<file path="src/rtl/offchip_lane_link.sv">
// Off-chip lane link: words are split into LANES beats, carried through a credit-controlled
// beat FIFO and reassembled on the far side, with an optional byte-interleave lane mapping.

module offchip_lane_link_chk #(
    parameter int DEPTH = 8,
    parameter int CW    = 4
) (
    input logic          clk,
    input logic          rst,
    input logic          wr_en,
    input logic          pop,
    input logic [CW-1:0] fifo_count,
    input logic [CW-1:0] credits
);
    // Credit reservation must make a write into a full FIFO impossible
    a_no_overflow: assert property (@(posedge clk) disable iff (rst)
        !(wr_en && !pop && (fifo_count == CW'(DEPTH))));

    a_credit_cap: assert property (@(posedge clk) disable iff (rst)
        (credits <= CW'(DEPTH)));
endmodule

module offchip_lane_link #(
    parameter int DATA_W     = 64,
    parameter int LANES      = 2,
    parameter int DEPTH      = 8,
    parameter int CREDIT_LAT = 2
) (
    input  logic                         clk,
    input  logic                         rst,
    input  logic [DATA_W-1:0]            in_data,
    input  logic                         in_mode,
    input  logic                         in_valid,
    output logic                         in_ready,
    output logic [DATA_W-1:0]            out_data,
    output logic                         out_valid,
    input  logic                         out_ready,
    output logic [DATA_W/LANES-1:0]      link_beat,
    output logic                         link_valid,
    output logic [$clog2(DEPTH+1)-1:0]   credits,
    output logic [$clog2(DEPTH+1)-1:0]   fifo_count
);
    localparam int BEAT_W = DATA_W / LANES;
    localparam int BB     = BEAT_W / 8;
    localparam int AW     = $clog2(DEPTH);
    localparam int CW     = $clog2(DEPTH + 1);
    localparam int KW     = (LANES > 1) ? $clog2(LANES) : 1;
    localparam logic [KW-1:0] K_LAST  = KW'(LANES - 1);
    localparam logic [KW-1:0] K_ZERO  = {KW{1'b0}};
    localparam logic [CW-1:0] C_LANES = CW'(LANES);

    typedef enum logic {W_IDLE = 1'b0, W_SPLIT = 1'b1} w_state_t;
    typedef enum logic {R_COLLECT = 1'b0, R_HOLD = 1'b1} r_state_t;

    function automatic logic [BEAT_W-1:0] map_beat(input logic [DATA_W-1:0] word,
                                                   input logic mode, input int k);
        logic [BEAT_W-1:0] beat;
        int src;
        beat = {BEAT_W{1'b0}};
        for (int j = 0; j < BB; j++) begin
            src = mode ? (j * LANES + k) : (k * BB + j);
            beat[8*j +: 8] = word[8*src +: 8];
        end
        return beat;
    endfunction

    // Inverse of map_beat: drops the bytes of beat k back into their word positions
    function automatic logic [DATA_W-1:0] place_beat(input logic [DATA_W-1:0] acc,
                                                     input logic [BEAT_W-1:0] beat,
                                                     input logic mode, input int k);
        logic [DATA_W-1:0] word;
        int dst;
        word = acc;
        for (int j = 0; j < BB; j++) begin
            dst = mode ? (j * LANES + k) : (k * BB + j);
            word[8*dst +: 8] = beat[8*j +: 8];
        end
        return word;
    endfunction

    w_state_t          w_state_r, w_state_s;
    logic [KW-1:0]     k_r, k_s;
    logic [DATA_W-1:0] word_r;
    logic              mode_r;
    logic              last_beat_s, in_ready_s, accept_s, wr_en_s;
    logic [BEAT_W-1:0] link_beat_s;

    logic [CW-1:0]     credits_r, credits_s;
    logic              ret_s;

    logic [BEAT_W:0]   mem_r [DEPTH];
    logic [AW:0]       wptr_r, rptr_r, count_s;
    logic              pop_s;
    logic [BEAT_W:0]   rd_entry_s;

    r_state_t          r_state_r, r_state_s;
    logic [KW-1:0]     b_r, b_s;
    logic              rd_last_s;
    logic [DATA_W-1:0] asm_r, asm_s, out_data_r;
    logic              out_valid_r;

    // Writer handshake and current beat
    always_comb begin
        last_beat_s = (w_state_r == W_SPLIT) && (k_r == K_LAST);
        in_ready_s  = !rst && (credits_r >= C_LANES) && ((w_state_r == W_IDLE) || last_beat_s);
        accept_s    = in_valid && in_ready_s;
        wr_en_s     = (w_state_r == W_SPLIT);
        link_beat_s = map_beat(word_r, mode_r, int'(k_r));
    end

    // Writer next state; a word accepted on the last beat starts splitting immediately
    always_comb begin
        w_state_s = w_state_r;
        k_s       = k_r;
        case (w_state_r)
            W_IDLE: begin
                if (accept_s) begin
                    w_state_s = W_SPLIT;
                    k_s       = K_ZERO;
                end else begin
                    w_state_s = W_IDLE;
                end
            end
            W_SPLIT: begin
                if (last_beat_s) begin
                    w_state_s = accept_s ? W_SPLIT : W_IDLE;
                    k_s       = K_ZERO;
                end else begin
                    k_s = k_r + KW'(1'b1);
                end
            end
            default: begin
                w_state_s = W_IDLE;
                k_s       = K_ZERO;
            end
        endcase
    end

    // Writer state register
    always_ff @(posedge clk) begin
        if (rst) begin
            w_state_r <= W_IDLE;
            k_r       <= K_ZERO;
        end else begin
            w_state_r <= w_state_s;
            k_r       <= k_s;
        end
    end

    // Accepted word and its lane mode
    always_ff @(posedge clk) begin
        if (accept_s) begin
            word_r <= in_data;
            mode_r <= in_mode;
        end
    end

    generate
        if (CREDIT_LAT == 0) begin : g_ret_direct
            assign ret_s = pop_s;
        end else begin : g_ret_pipe
            logic [CREDIT_LAT-1:0] cpipe_r;
            // Credit return delay line, one bit per pop
            always_ff @(posedge clk) begin
                if (rst) begin
                    cpipe_r <= {CREDIT_LAT{1'b0}};
                end else begin
                    cpipe_r[0] <= pop_s;
                    for (int i = 1; i < CREDIT_LAT; i++) begin
                        cpipe_r[i] <= cpipe_r[i-1];
                    end
                end
            end
            assign ret_s = cpipe_r[CREDIT_LAT-1];
        end
    endgenerate

    // Net credit update: reservation of a whole word and single-beat returns
    always_comb begin
        credits_s = credits_r;
        if (accept_s) begin
            credits_s = credits_s - C_LANES;
        end else begin
            credits_s = credits_s;
        end
        if (ret_s) begin
            credits_s = credits_s + CW'(1'b1);
        end else begin
            credits_s = credits_s;
        end
    end

    // Credit counter
    always_ff @(posedge clk) begin
        if (rst) begin
            credits_r <= CW'(DEPTH);
        end else begin
            credits_r <= credits_s;
        end
    end

    // FIFO occupancy and read side
    always_comb begin
        count_s    = wptr_r - rptr_r;
        rd_entry_s = mem_r[rptr_r[AW-1:0]];
        pop_s      = (r_state_r == R_COLLECT) && (count_s != {(AW+1){1'b0}});
        rd_last_s  = (b_r == K_LAST);
    end

    // FIFO pointers; extra MSB distinguishes full from empty
    always_ff @(posedge clk) begin
        if (rst) begin
            wptr_r <= {(AW+1){1'b0}};
            rptr_r <= {(AW+1){1'b0}};
        end else begin
            if (wr_en_s) begin
                wptr_r <= wptr_r + (AW+1)'(1'b1);
            end
            if (pop_s) begin
                rptr_r <= rptr_r + (AW+1)'(1'b1);
            end
        end
    end

    // FIFO storage; each entry carries its beat's mode bit
    always_ff @(posedge clk) begin
        if (wr_en_s) begin
            mem_r[wptr_r[AW-1:0]] <= {mode_r, link_beat_s};
        end
    end

    // Reader next state and reassembly
    always_comb begin
        r_state_s = r_state_r;
        b_s       = b_r;
        asm_s     = place_beat(asm_r, rd_entry_s[BEAT_W-1:0], rd_entry_s[BEAT_W], int'(b_r));
        case (r_state_r)
            R_COLLECT: begin
                if (pop_s && rd_last_s) begin
                    r_state_s = R_HOLD;
                    b_s       = K_ZERO;
                end else if (pop_s) begin
                    b_s = b_r + KW'(1'b1);
                end else begin
                    b_s = b_r;
                end
            end
            R_HOLD: begin
                if (out_ready) begin
                    r_state_s = R_COLLECT;
                end else begin
                    r_state_s = R_HOLD;
                end
            end
            default: begin
                r_state_s = R_COLLECT;
                b_s       = K_ZERO;
            end
        endcase
    end

    // Reader state register; out_valid mirrors the hold state
    always_ff @(posedge clk) begin
        if (rst) begin
            r_state_r   <= R_COLLECT;
            b_r         <= K_ZERO;
            out_valid_r <= 1'b0;
        end else begin
            r_state_r   <= r_state_s;
            b_r         <= b_s;
            out_valid_r <= (r_state_s == R_HOLD);
        end
    end

    // Reassembly buffer and output word
    always_ff @(posedge clk) begin
        if (pop_s) begin
            asm_r <= asm_s;
            if (rd_last_s) begin
                out_data_r <= asm_s;
            end
        end
    end

    assign in_ready   = in_ready_s;
    assign out_data   = out_data_r;
    assign out_valid  = out_valid_r;
    assign link_beat  = link_beat_s;
    assign link_valid = !rst && wr_en_s;
    assign credits    = credits_r;
    assign fifo_count = CW'(count_s);

    offchip_lane_link_chk #(.DEPTH(DEPTH), .CW(CW)) u_chk (
        .clk        (clk),
        .rst        (rst),
        .wr_en      (wr_en_s),
        .pop        (pop_s),
        .fifo_count (fifo_count),
        .credits    (credits_r)
    );
endmodule

</file>
<file path="config.mk">
export PLATFORM = ihp-sg13g2
export DESIGN_NAME = offchip_lane_link
export DESIGN_NICKNAME = d
export VERILOG_FILES = /design/src/rtl/offchip_lane_link.sv
export SDC_FILE = /design/constraint.sdc
export NUM_CORES = 1
export LEC_CHECK = 0
export BUFFER_PORTS_ARGS = -buffer_cell sg13g2_buf_2
export CAP_MARGIN = 0
export CORE_UTILIZATION = 30
export CTS_CLUSTER_SIZE = 8
export DETAILED_ROUTE_END_ITERATION = 7
export HOLD_SLACK_MARGIN = 0.12
export PLACE_DENSITY_LB_ADDON = 0.1
export SYNTH_ARGS = -nofsm -noshare
export SYNTH_HDL_FRONTEND = slang
export SYNTH_SLANG_ARGS = --single-unit
export TNS_END_PERCENT = 50
</file>
<file path="constraint.sdc">
create_clock -name clk -period 1.66 [get_ports clk]
set_input_delay 0.166 -clock clk [delete_from_list [all_inputs] [get_ports clk]]
set_output_delay 0.166 -clock clk [all_outputs]
set_load 0.1 [all_outputs]
</file>
==> results of run 1 <==
[flip-flops by register name (all words and copies together), names as in the netlist, 2 cells and up, named ones only]
signal              flops
wptr_r                  4
rptr_r                  4
mem_r                 264
out_data               64
word_r                 64
credits                 4
asm_r                  48
g_ret_pipe.cpipe_r      2
[area by class of cell]
| cell class | count | area share, % |
|---|---|---|
| clock buffer | 81 | 7.07 |
| multi-input combinational | 1008 | 29.3 |
| inverter | 23 | 0.241 |
| tie | 462 | 6.45 |
| clock inverter | 1 | 0.0140 |
| sequential | 462 | 43.6 |
| timing repair buffer | 536 | 13.4 |
[metrics by stage]
stage          worst slack (ns)  hold slack, ns  utilization [%]  TNS [ns]
2_1_floorplan             0.143           0.246                -         0
3_3_place_gp             0.0509           0.267             35.2         0
3_5_place_dp             0.0434           0.267             35.2         0
4_1_cts                0.000659           0.183             39.0         0
5_1_grt                 -0.0578           0.195             39.2   -0.0879
6_report                  0.119           0.248             39.2         0
[worst register-to-register path: cells and delay by family (launching register included)]
| family | cells | stage delay (ns) |
|---|---|---|
| compound gates | 2 | 0.21 |
| mux | 2 | 0.40 |
| flops | 1 | 0.22 |
| buf+inv | 3 | 0.46 |
| simple gates | 1 | 0.12 |
[logic make-up (layout without fill, tap and decap cells)]
logic type,after synthesis,after routing,synth area share [%]
multiplexers,477,477,25.5
flip-flops,462,462,56.2
AND/OR/NAND/NOR,292,292,6.09
AO/OA/AOI/OAI,219,219,5.36
buffers and inverters,207,641,6.08
XOR/XNOR,20,20,0.721
other,1,462,0.0180
[placed cells by master, fill, tap and decap left out, types with 79 or more instances in the layout]
cell type / count
tiehi: 462
mux2_1: 394
nand2_1: 79
buf_2: 217
buf_16: 112
o21ai_1: 132
buf_1: 150
nor2_1: 81
mux4_1: 82
dfrbpq_1: 457
[per-layer routing]
layer / part of all wire [%] / vias to the layer above / wire, µm
Metal5: 0 / - / 0
Metal4: 0.95 / 0 / 840
Metal2: 53 / 6456 / 46400
Metal1: - / 7745 / -
Metal3: 46 / 119 / 41000
[worst max path at each step]
stage	endpoint	slack, ns
floorplan	word_r[48]	0.14
global placement	asm_r[16]	0.05
detailed placement	out_data[51]	0.04
CTS	link_beat[23]	0.0007
global route	fifo_count[3]	-0.06
finish	asm_r[12]	0.12
[power by group through the flow]
| stage | Sequential (mW) | Combinational [mW] | Clock (mW) |
|---|---|---|---|
| after floorplan | 21.8 | 9.11 | 0 |
| after global placement | 20.0 | 16.2 | 0 |
| after detailed placement | 20.0 | 16.2 | 0 |
| after CTS | 19.9 | 16.5 | 10.8 |
| after global routing | 20.1 | 17.6 | 11.2 |
| final | 19.9 | 16.2 | 10.6 |
[timing repair]
item	in CTS	in global routing
endpoints found under the setup margin	30	41
resized for setup	22	24
hold buffers	67	0
pin swaps	5	5
setup buffers	13	7
cloned	0	0
hold endpoints to repair	68	0
==> reports/results.ini, run 1 <==
[hold_path]
min_from = in_valid
min_path_cells = 5
hold_path.class = in2reg
hold_end = word_r[46]

[floorplan]
num_io_pins = 176
start_util_pct = 30.3
core_area_mm2 = 0.133
placementRows = 96
nWellTaps = 0
die_w_um = 401
die_h_um = 401
die_area_mm2 = 0.161

[synthesis]
yosys.area.top_type_share_pct = 56.2
synthCells = 1678
yosysTopAreaCell = dfrbpq_1
synth_area_mm2 = 0.0403
ys_types = 33
ys_seq_area_share_pct = 56.2
syn_avg_cell_area_um2 = 24.0
yosys_warnings = 1
synth_area_leaders = dfrbpq_1 56%, mux2_1 18%, mux4_1 7.8%
yosys-top-cells-count = 462 x dfrbpq_1, 395 x mux2_1, 132 x o21ai_1
synth_flop_cell = dfrbpq_1
yosys_register_bits = 462
yosysMostFrequentCell = dfrbpq_1

[worst_setup_path]
crit_path_top_delay_cell = mux4_1
end_kind = flop
arrival_ns = 1.74
cpMostUsedCell = buf_1
critPathTopFamily = buffers and inverters
start_kind = flop
critical_path_class = reg2reg
critPathMaxFanout = 7
r2r_end = asm_r[12]
reg2reg_slack_ns = 0.12
path_cells = mux4_1, mux2_2, buf_1, buf_1, buf_1, or2_1, o21ai_1, a221oi_1
critical_path.max_stage_delay_ns = 0.23
path_buf_inv = 3
r2r_cells = 8
crit_cells = 8
worst_ep_required_time_ns = 1.86

[global_route]
antenna_found_initial = 0
grt.metal3_usage_pct = 12.1
grt_use_metal4_pct = 0
grt-ovfl-total = 0
grt_pass1_vias = 16000
grt_use_metal2_pct = 16.8
grt_pass1_wl_um = 128000
grt_max_degree = 17
grt_busiest_layer = Metal2
track_usage_pct = 7.15

[final_layout]
n_fill_cell = 7912
nets = 2637
drive_gt1_share_pct = 16.2
stdcell_area_mm2 = 0.0520
syn_to_final_growth_pct = 29.0
seqCellArea_mm2 = 0.0226
diodes = 0
final-instance-count-excl-fill = 2573
multi_input_area_mm2 = 0.0152

[timing]
worst_slew_pin_slew_ns = 0.382
slew_headroom_pct = 84.7
finClkSkew_ns = 0.0128
fmax_ghz = 0.649
drv_fanout = 1
setup_viol = 0
finalHoldViolations = 0
fin_crit_ns = 1.54
final_max_slew_viol_count = 0
min_period_over_period_pct = 92.8
rsz0062_at_grt = yes

[outcome]
status = finished with violations
violations = fanout limit

[clock_tree]
clk_pin_slew_ns = 0.03
cts.sinks = 462
cts.path.max_buffers = 3
clock-root-buffer = buf_16
htree_levels = 4
insertion_delay_ns = 0.34
cts_made_buffers = 75
cts_tree = done

[power_and_ir_drop]
sw_frac_of_total_pct = 30.0
p_total_mw = 46.7
power_leakage_nw = 5440
seqPwrFrac_pct = 42.5
p_int_mw = 32.7
p_clk_share_pct = 22.7
p_comb_share_pct = 34.8
netSwitchingPower_mw = 14.0
peakVddDrop_uv = 8440
power_density_mw_per_mm2 = 899

[routing]
antenna_left = 0
dr.pass1.iters = 5
viasPerCell = 5.57
first_iter_violations = 552
wl_per_cell_um = 34.3
vias = 14300
drc = 0
drt_wl_total_um = 88200

[job]
max_cap_violations = 0

[placed_design]
globalplace.congestion = 0.501
port_buffers = 175
place_area_mm2 = 0.0468
dp_cells = 2404
hpwlAfterDp_um = 68300

No activity file was read; power rests on OpenSTA's default activity.
==> run 2: changes to the inputs <==
--- a/config.mk
+++ b/config.mk
@@ -7,11 +7,13 @@
 export LEC_CHECK = 0
 export BUFFER_PORTS_ARGS = -buffer_cell sg13g2_buf_2
 export CAP_MARGIN = 0
+export CORE_ASPECT_RATIO = 1.2
 export CORE_UTILIZATION = 30
 export CTS_CLUSTER_SIZE = 8
 export DETAILED_ROUTE_END_ITERATION = 7
 export HOLD_SLACK_MARGIN = 0.12
 export PLACE_DENSITY_LB_ADDON = 0.1
+export SKIP_LAST_GASP = 1
 export SYNTH_ARGS = -nofsm -noshare
 export SYNTH_HDL_FRONTEND = slang
 export SYNTH_SLANG_ARGS = --single-unit
==> run 2 against run 1 <==
The flow finishes with violations (fanout limit, setup timing). Maximum frequency decreased by 7.5%. Critical path depth unchanged. Global-route usage increased by 0.18 points. Flip-flop and latch count unchanged. Register-to-register slack got worse by 0.06 ns. Final area about the same. Combinational power about the same. Sequential share of layout area about the same. Setup slack got worse by 0.13 ns. Routed wire length increased by 3.2%. Count of clock-buffer cells in the layout unchanged. Power increased by 0.25%. Critical endpoint is now fifo_count[3].
==> reports/results.ini, run 2 (same netlist as run 1, synthesis figures left out) <==
[routing]
antenna_left = 0
viasPerCell = 5.66
wl_per_cell_um = 35.3
drc = 0
dr.pass1.iters = 4
first_iter_violations = 684
drt_wl_total_um = 91100
vias = 14600

[clock_tree]
cts.sinks = 462
htree_levels = 4
cts_made_buffers = 75
clk_pin_slew_ns = 0.03
insertion_delay_ns = 0.33
cts.path.max_buffers = 3
clock-root-buffer = buf_16
cts_tree = done

[power_and_ir_drop]
power_density_mw_per_mm2 = 902
peakVddDrop_uv = 23100
power_leakage_nw = 5420

[hold_path]
hold_path.class = in2reg

[worst_setup_path]
path_cells = buf_8, nand2b_1, o21ai_1, buf_1, nand2_1, o21ai_1, xnor2_1, buf_8
critPathMaxFanout = 3
critical_path.max_stage_delay_ns = 0.20
arrival_ns = 1.50
worst_ep_required_time_ns = 1.49
start_kind = flop
end_kind = output pin
critical_path_class = reg2out
crit_path_top_delay_cell = o21ai_1

[final_layout]
largest_reg_flops = 264
diodes = 0
n_fill_cell = 7944
nets = 2645
drive_gt1_share_pct = 16.1
seqCellArea_mm2 = 0.0226
stdcell_area_mm2 = 0.0519
final_common_cell = tiehi
layout_common_cells = 462 x tiehi, 459 x dfrbpq_1, 394 x mux2_1
multi_input_area_mm2 = 0.0152
syn_to_final_growth_pct = 28.9

[global_route]
grt_pass1_vias = 16000
grt-ovfl-total = 0
antenna_found_initial = 0
track_usage_pct = 7.33
grt_pass1_wl_um = 130000
grt_max_degree = 17

[timing]
worst_slew_pin_slew_ns = 0.400
setup_viol = 1
rsz0062_at_grt = yes
finalHoldViolations = 0
fmax_ghz = 0.600
final_max_slew_viol_count = 0
finClkSkew_ns = 0.00740
fin_crit_ns = 1.67
slew_headroom_pct = 84.0
drv_fanout = 1
min_period_over_period_pct = 100
fin_setup_tns_ns = -0.00593
fin_ws_ns = -0.00593

[placed_design]
dp_slack_ns = -0.205
place_area_mm2 = 0.0468
globalplace.congestion = 0.503
port_buffers = 175
hpwlAfterDp_um = 70300

[floorplan]
die_w_um = 370
placementRows = 105
num_io_pins = 176
die_area_mm2 = 0.161
nWellTaps = 0
core_area_mm2 = 0.133
start_util_pct = 30.4
die_h_um = 436

[job]
max_cap_violations = 0

[outcome]
violations = fanout limit, setup timing
status = finished with violations

[run 2: cell types whose count changed in the layout (fill, tap and decap cells not counted), moves of 2 or more]
| cell | before | now |
|---|---|---|
| buf_2 | 217 | 224 |
| buf_1 | 150 | 160 |
| a21oi_1 | 50 | 47 |
| a21oi_2 | 3 | 6 |
| dfrbpq_1 | 457 | 459 |
| dfrbpq_2 | 5 | 3 |
| buf_8 | 39 | 30 |
[run 2: layout make-up]
class | instances | share of cell area (%)
sequential | 462 | 43.6
multi-input combinational | 1008 | 29.3
timing repair buffer | 544 | 13.3
clock buffer | 81 | 7.07
tie | 462 | 6.46
inverter | 23 | 0.241
clock inverter | 1 | 0.0140
[run 2: metal layers]
layer | global-route usage, % | wire length [µm]
Metal2 | 18.4 | 50200
Metal3 | 11.5 | 39300
Metal4 | 0.162 | 1550
Metal5 | 0 | 8
[run 2: report_power, final]
group | internal (mW) | switching (mW)
clock network | 7.09 | 3.59
registers | 18.8 | 1.12
logic | 6.73 | 9.52
total | 32.6 | 14.2
[run 2: critical path, delay by kind of cell, from the launching register on]
kind                      cells  cell delay [ns]
buffers and inverters         3             0.35
and+or+nand+nor               2             0.17
DFF                           1             0.19
xor gates and xnor gates      1             0.18
AOI/OAI and AO/OA             2             0.27
[run 2: what timing repair did]
item,CTS,global route
endpoints found under the setup margin,38,76
endpoints found under the hold margin,66,0
hold buffers,66,0
setup buffers,12,10
gates resized for setup,19,22
pin swaps,3,8
[run 2: stage by stage]
stage	instances	total power, mW	hold WS (ns)	utilization (%)
after global routing	2581	49.0	0.142	39.2
after detailed placement	2411	36.2	0.256	35.3
final	2581	46.8	0.177	39.2
after global placement	2410	36.1	0.255	35.3
after CTS	2571	47.3	0.121	39.0
after floorplan	2139	30.9	0.246	-
[run 2: worst paths after layout]
check | startpoint | to | slack, ns | depth (start not counted)
hold reg to reg | g_ret_pipe.cpipe_r[0] | g_ret_pipe.cpipe_r[1] | 0.26 | 1
setup / recovery | wptr_r[0] | fifo_count[3] | -0.006 | 8
hold / removal | rst | credits[1] | 0.18 | 3
setup reg to reg | flop | out_data[10] | 0.06 | 7
==> run 3: changes to the inputs <==
--- a/config.mk
+++ b/config.mk
@@ -5,12 +5,13 @@
 export SDC_FILE = /design/constraint.sdc
 export NUM_CORES = 1
 export LEC_CHECK = 0
-export BUFFER_PORTS_ARGS = -buffer_cell sg13g2_buf_2
 export CAP_MARGIN = 0
 export CORE_ASPECT_RATIO = 1.2
 export CORE_UTILIZATION = 30
 export CTS_CLUSTER_SIZE = 8
 export DETAILED_ROUTE_END_ITERATION = 7
+export DONT_BUFFER_PORTS = 1
+export GPL_ROUTABILITY_DRIVEN = 0
 export HOLD_SLACK_MARGIN = 0.12
 export PLACE_DENSITY_LB_ADDON = 0.1
 export SKIP_LAST_GASP = 1
==> run 3 against run 2 <==
The run ends with fanout limit unresolved. Setup slack better by 0.042 ns. Routed wire length down 0.34%. Clock power barely moved. Combinational power down 13%.
==> reports/results.ini, run 3 (same netlist as run 1, synthesis figures left out) <==
[power_and_ir_drop]
p_clk_share_pct = 23.3
netSwitchingPower_mw = 14.1
sw_frac_of_total_pct = 30.8
peakVddDrop_uv = 10100
power_leakage_nw = 5480
p_int_mw = 31.7
seqPwrFrac_pct = 45.8
power_density_mw_per_mm2 = 911
p_comb_share_pct = 30.9

[clock_tree]
clk_pin_slew_ns = 0.03
insertion_delay_ns = 0.34
cts_tree = done
htree_levels = 4
clock-root-buffer = buf_16
cts.path.max_buffers = 3
cts_made_buffers = 75
cts.sinks = 462

[placed_design]
dp_slack_ns = -0.0160
dp_cells = 2331
port_buffers = 0
hpwlAfterDp_um = 70400

[global_route]
track_usage_pct = 7.31
antenna_found_initial = 1
grt_max_degree = 21
grt-ovfl-total = 0
grt_pass1_wl_um = 130000
grt_pass1_vias = 15700

[worst_setup_path]
critical_path_class = reg2reg
critPathMaxFanout = 8
end_kind = flop
worst_ep_required_time_ns = 1.88
start_kind = flop
arrival_ns = 1.84

[final_layout]
nets = 2579
final_common_cell = tiehi
n_fill_cell = 8083
largest_reg_flops = 264
multi_input_area_mm2 = 0.0153
drive_gt1_share_pct = 10.5
final-instance-count-excl-fill = 2516
seqCellArea_mm2 = 0.0226
layout_common_cells = 462 x tiehi, 458 x dfrbpq_1, 394 x mux2_1
syn_to_final_growth_pct = 24.8

[timing]
final_max_slew_viol_count = 0
slew_headroom_pct = 77.9
fmax_ghz = 0.616
finClkSkew_ns = 0.0219
worst_slew_pin_slew_ns = 0.553
min_period_over_period_pct = 97.8
fin_ws_ns = 0.0363
rsz0062_at_grt = yes
fin_crit_ns = 1.62
setup_viol = 0
finalHoldViolations = 0
fin_setup_tns_ns = 0
drv_fanout = 1

[floorplan]
nWellTaps = 0
start_util_pct = 30.4
num_io_pins = 176
die_w_um = 370
die_h_um = 436
core_area_mm2 = 0.133
die_area_mm2 = 0.161
placementRows = 105

[outcome]
status = finished with violations
violations = fanout limit

[hold_path]
hold_path.class = reg2reg

[routing]
vias = 14500
drt_wl_total_um = 90800
viasPerCell = 5.75
first_iter_violations = 641
drt-metal2-wl_um = 49300
dr.pass1.iters = 5
wl_metal3_um = 40200
wl_per_cell_um = 36.1
drc = 0
antenna_left = 0
wl_metal4_um = 1310

[job]
max_cap_violations = 0

-- run 3: what timing repair did --
action	CTS	global route
gates resized for setup	36	20
setup buffers	19	12
hold buffers	68	0
hold endpoints to repair	86	0
setup endpoints to repair	42	86
pin swaps	4	5
-- run 3: cell type report --
class | count | share of cell area, %
multi-input cells | 1008 | 30.3
clock buffers | 81 | 7.31
flip-flops and latches | 462 | 45.0
tie cells | 462 | 6.67
clock inverters | 1 | 0.0144
repair buffers | 478 | 10.4
diodes | 1 | 0.0108
inverters | 23 | 0.249
-- run 3: final timing paths --
path                                       startpoint                    end  slack, ns  cells past startpoint
worst max register to register                   flop           out_data[42]       0.04                      9
worst max-delay path                             flop           out_data[42]       0.04                      9
worst min-delay path            g_ret_pipe.cpipe_r[0]  g_ret_pipe.cpipe_r[1]       0.26                      1
worst min register to register  g_ret_pipe.cpipe_r[0]  g_ret_pipe.cpipe_r[1]       0.26                      1
-- run 3: critical path, stage by stage, from the launching register on --
cell and delay, ns:
dfrbpq_1 0.25, buf_4 0.17, buf_8 0.11, buf_4 0.15, mux4_1 0.21, mux2_1 0.20
buf_1 0.15, mux2_1 0.17, nor2_1 0.07, a21oi_1 0.04
-- run 3: stage by stage --
stage               power (mW)  hold slack (ns)  instance area, µm²  util, %
detailed placement        35.0            0.237               44800     33.8
global route              48.0            0.238               50300     37.9
floorplan                 30.9            0.246               43600        -
global placement          34.9            0.242               44800     33.8
finish                    45.8            0.263               50300     37.9
CTS                       46.2            0.239               50000     37.7
-- run 3: power groups by stage --
| stage | registers, mW | clock network (mW) | logic [mW] |
|---|---|---|---|
| 2_1_floorplan | 21.8 | 0 | 9.11 |
| 3_3_place_gp | 21.1 | 0 | 13.8 |
| 3_5_place_dp | 21.2 | 0 | 13.8 |
| 4_1_cts | 21.1 | 10.9 | 14.3 |
| 5_1_grt | 21.3 | 11.3 | 15.5 |
| 6_report | 21.0 | 10.7 | 14.2 |
-- run 3: metal layers --
layer   vias up  part of all wire [%]  track usage (%)
Metal3      144                    44             11.7
Metal2     6667                    54             18.0
Metal4        2                   1.4           0.0967
Metal5        -                0.0033                0
Metal1     7663                     -                -
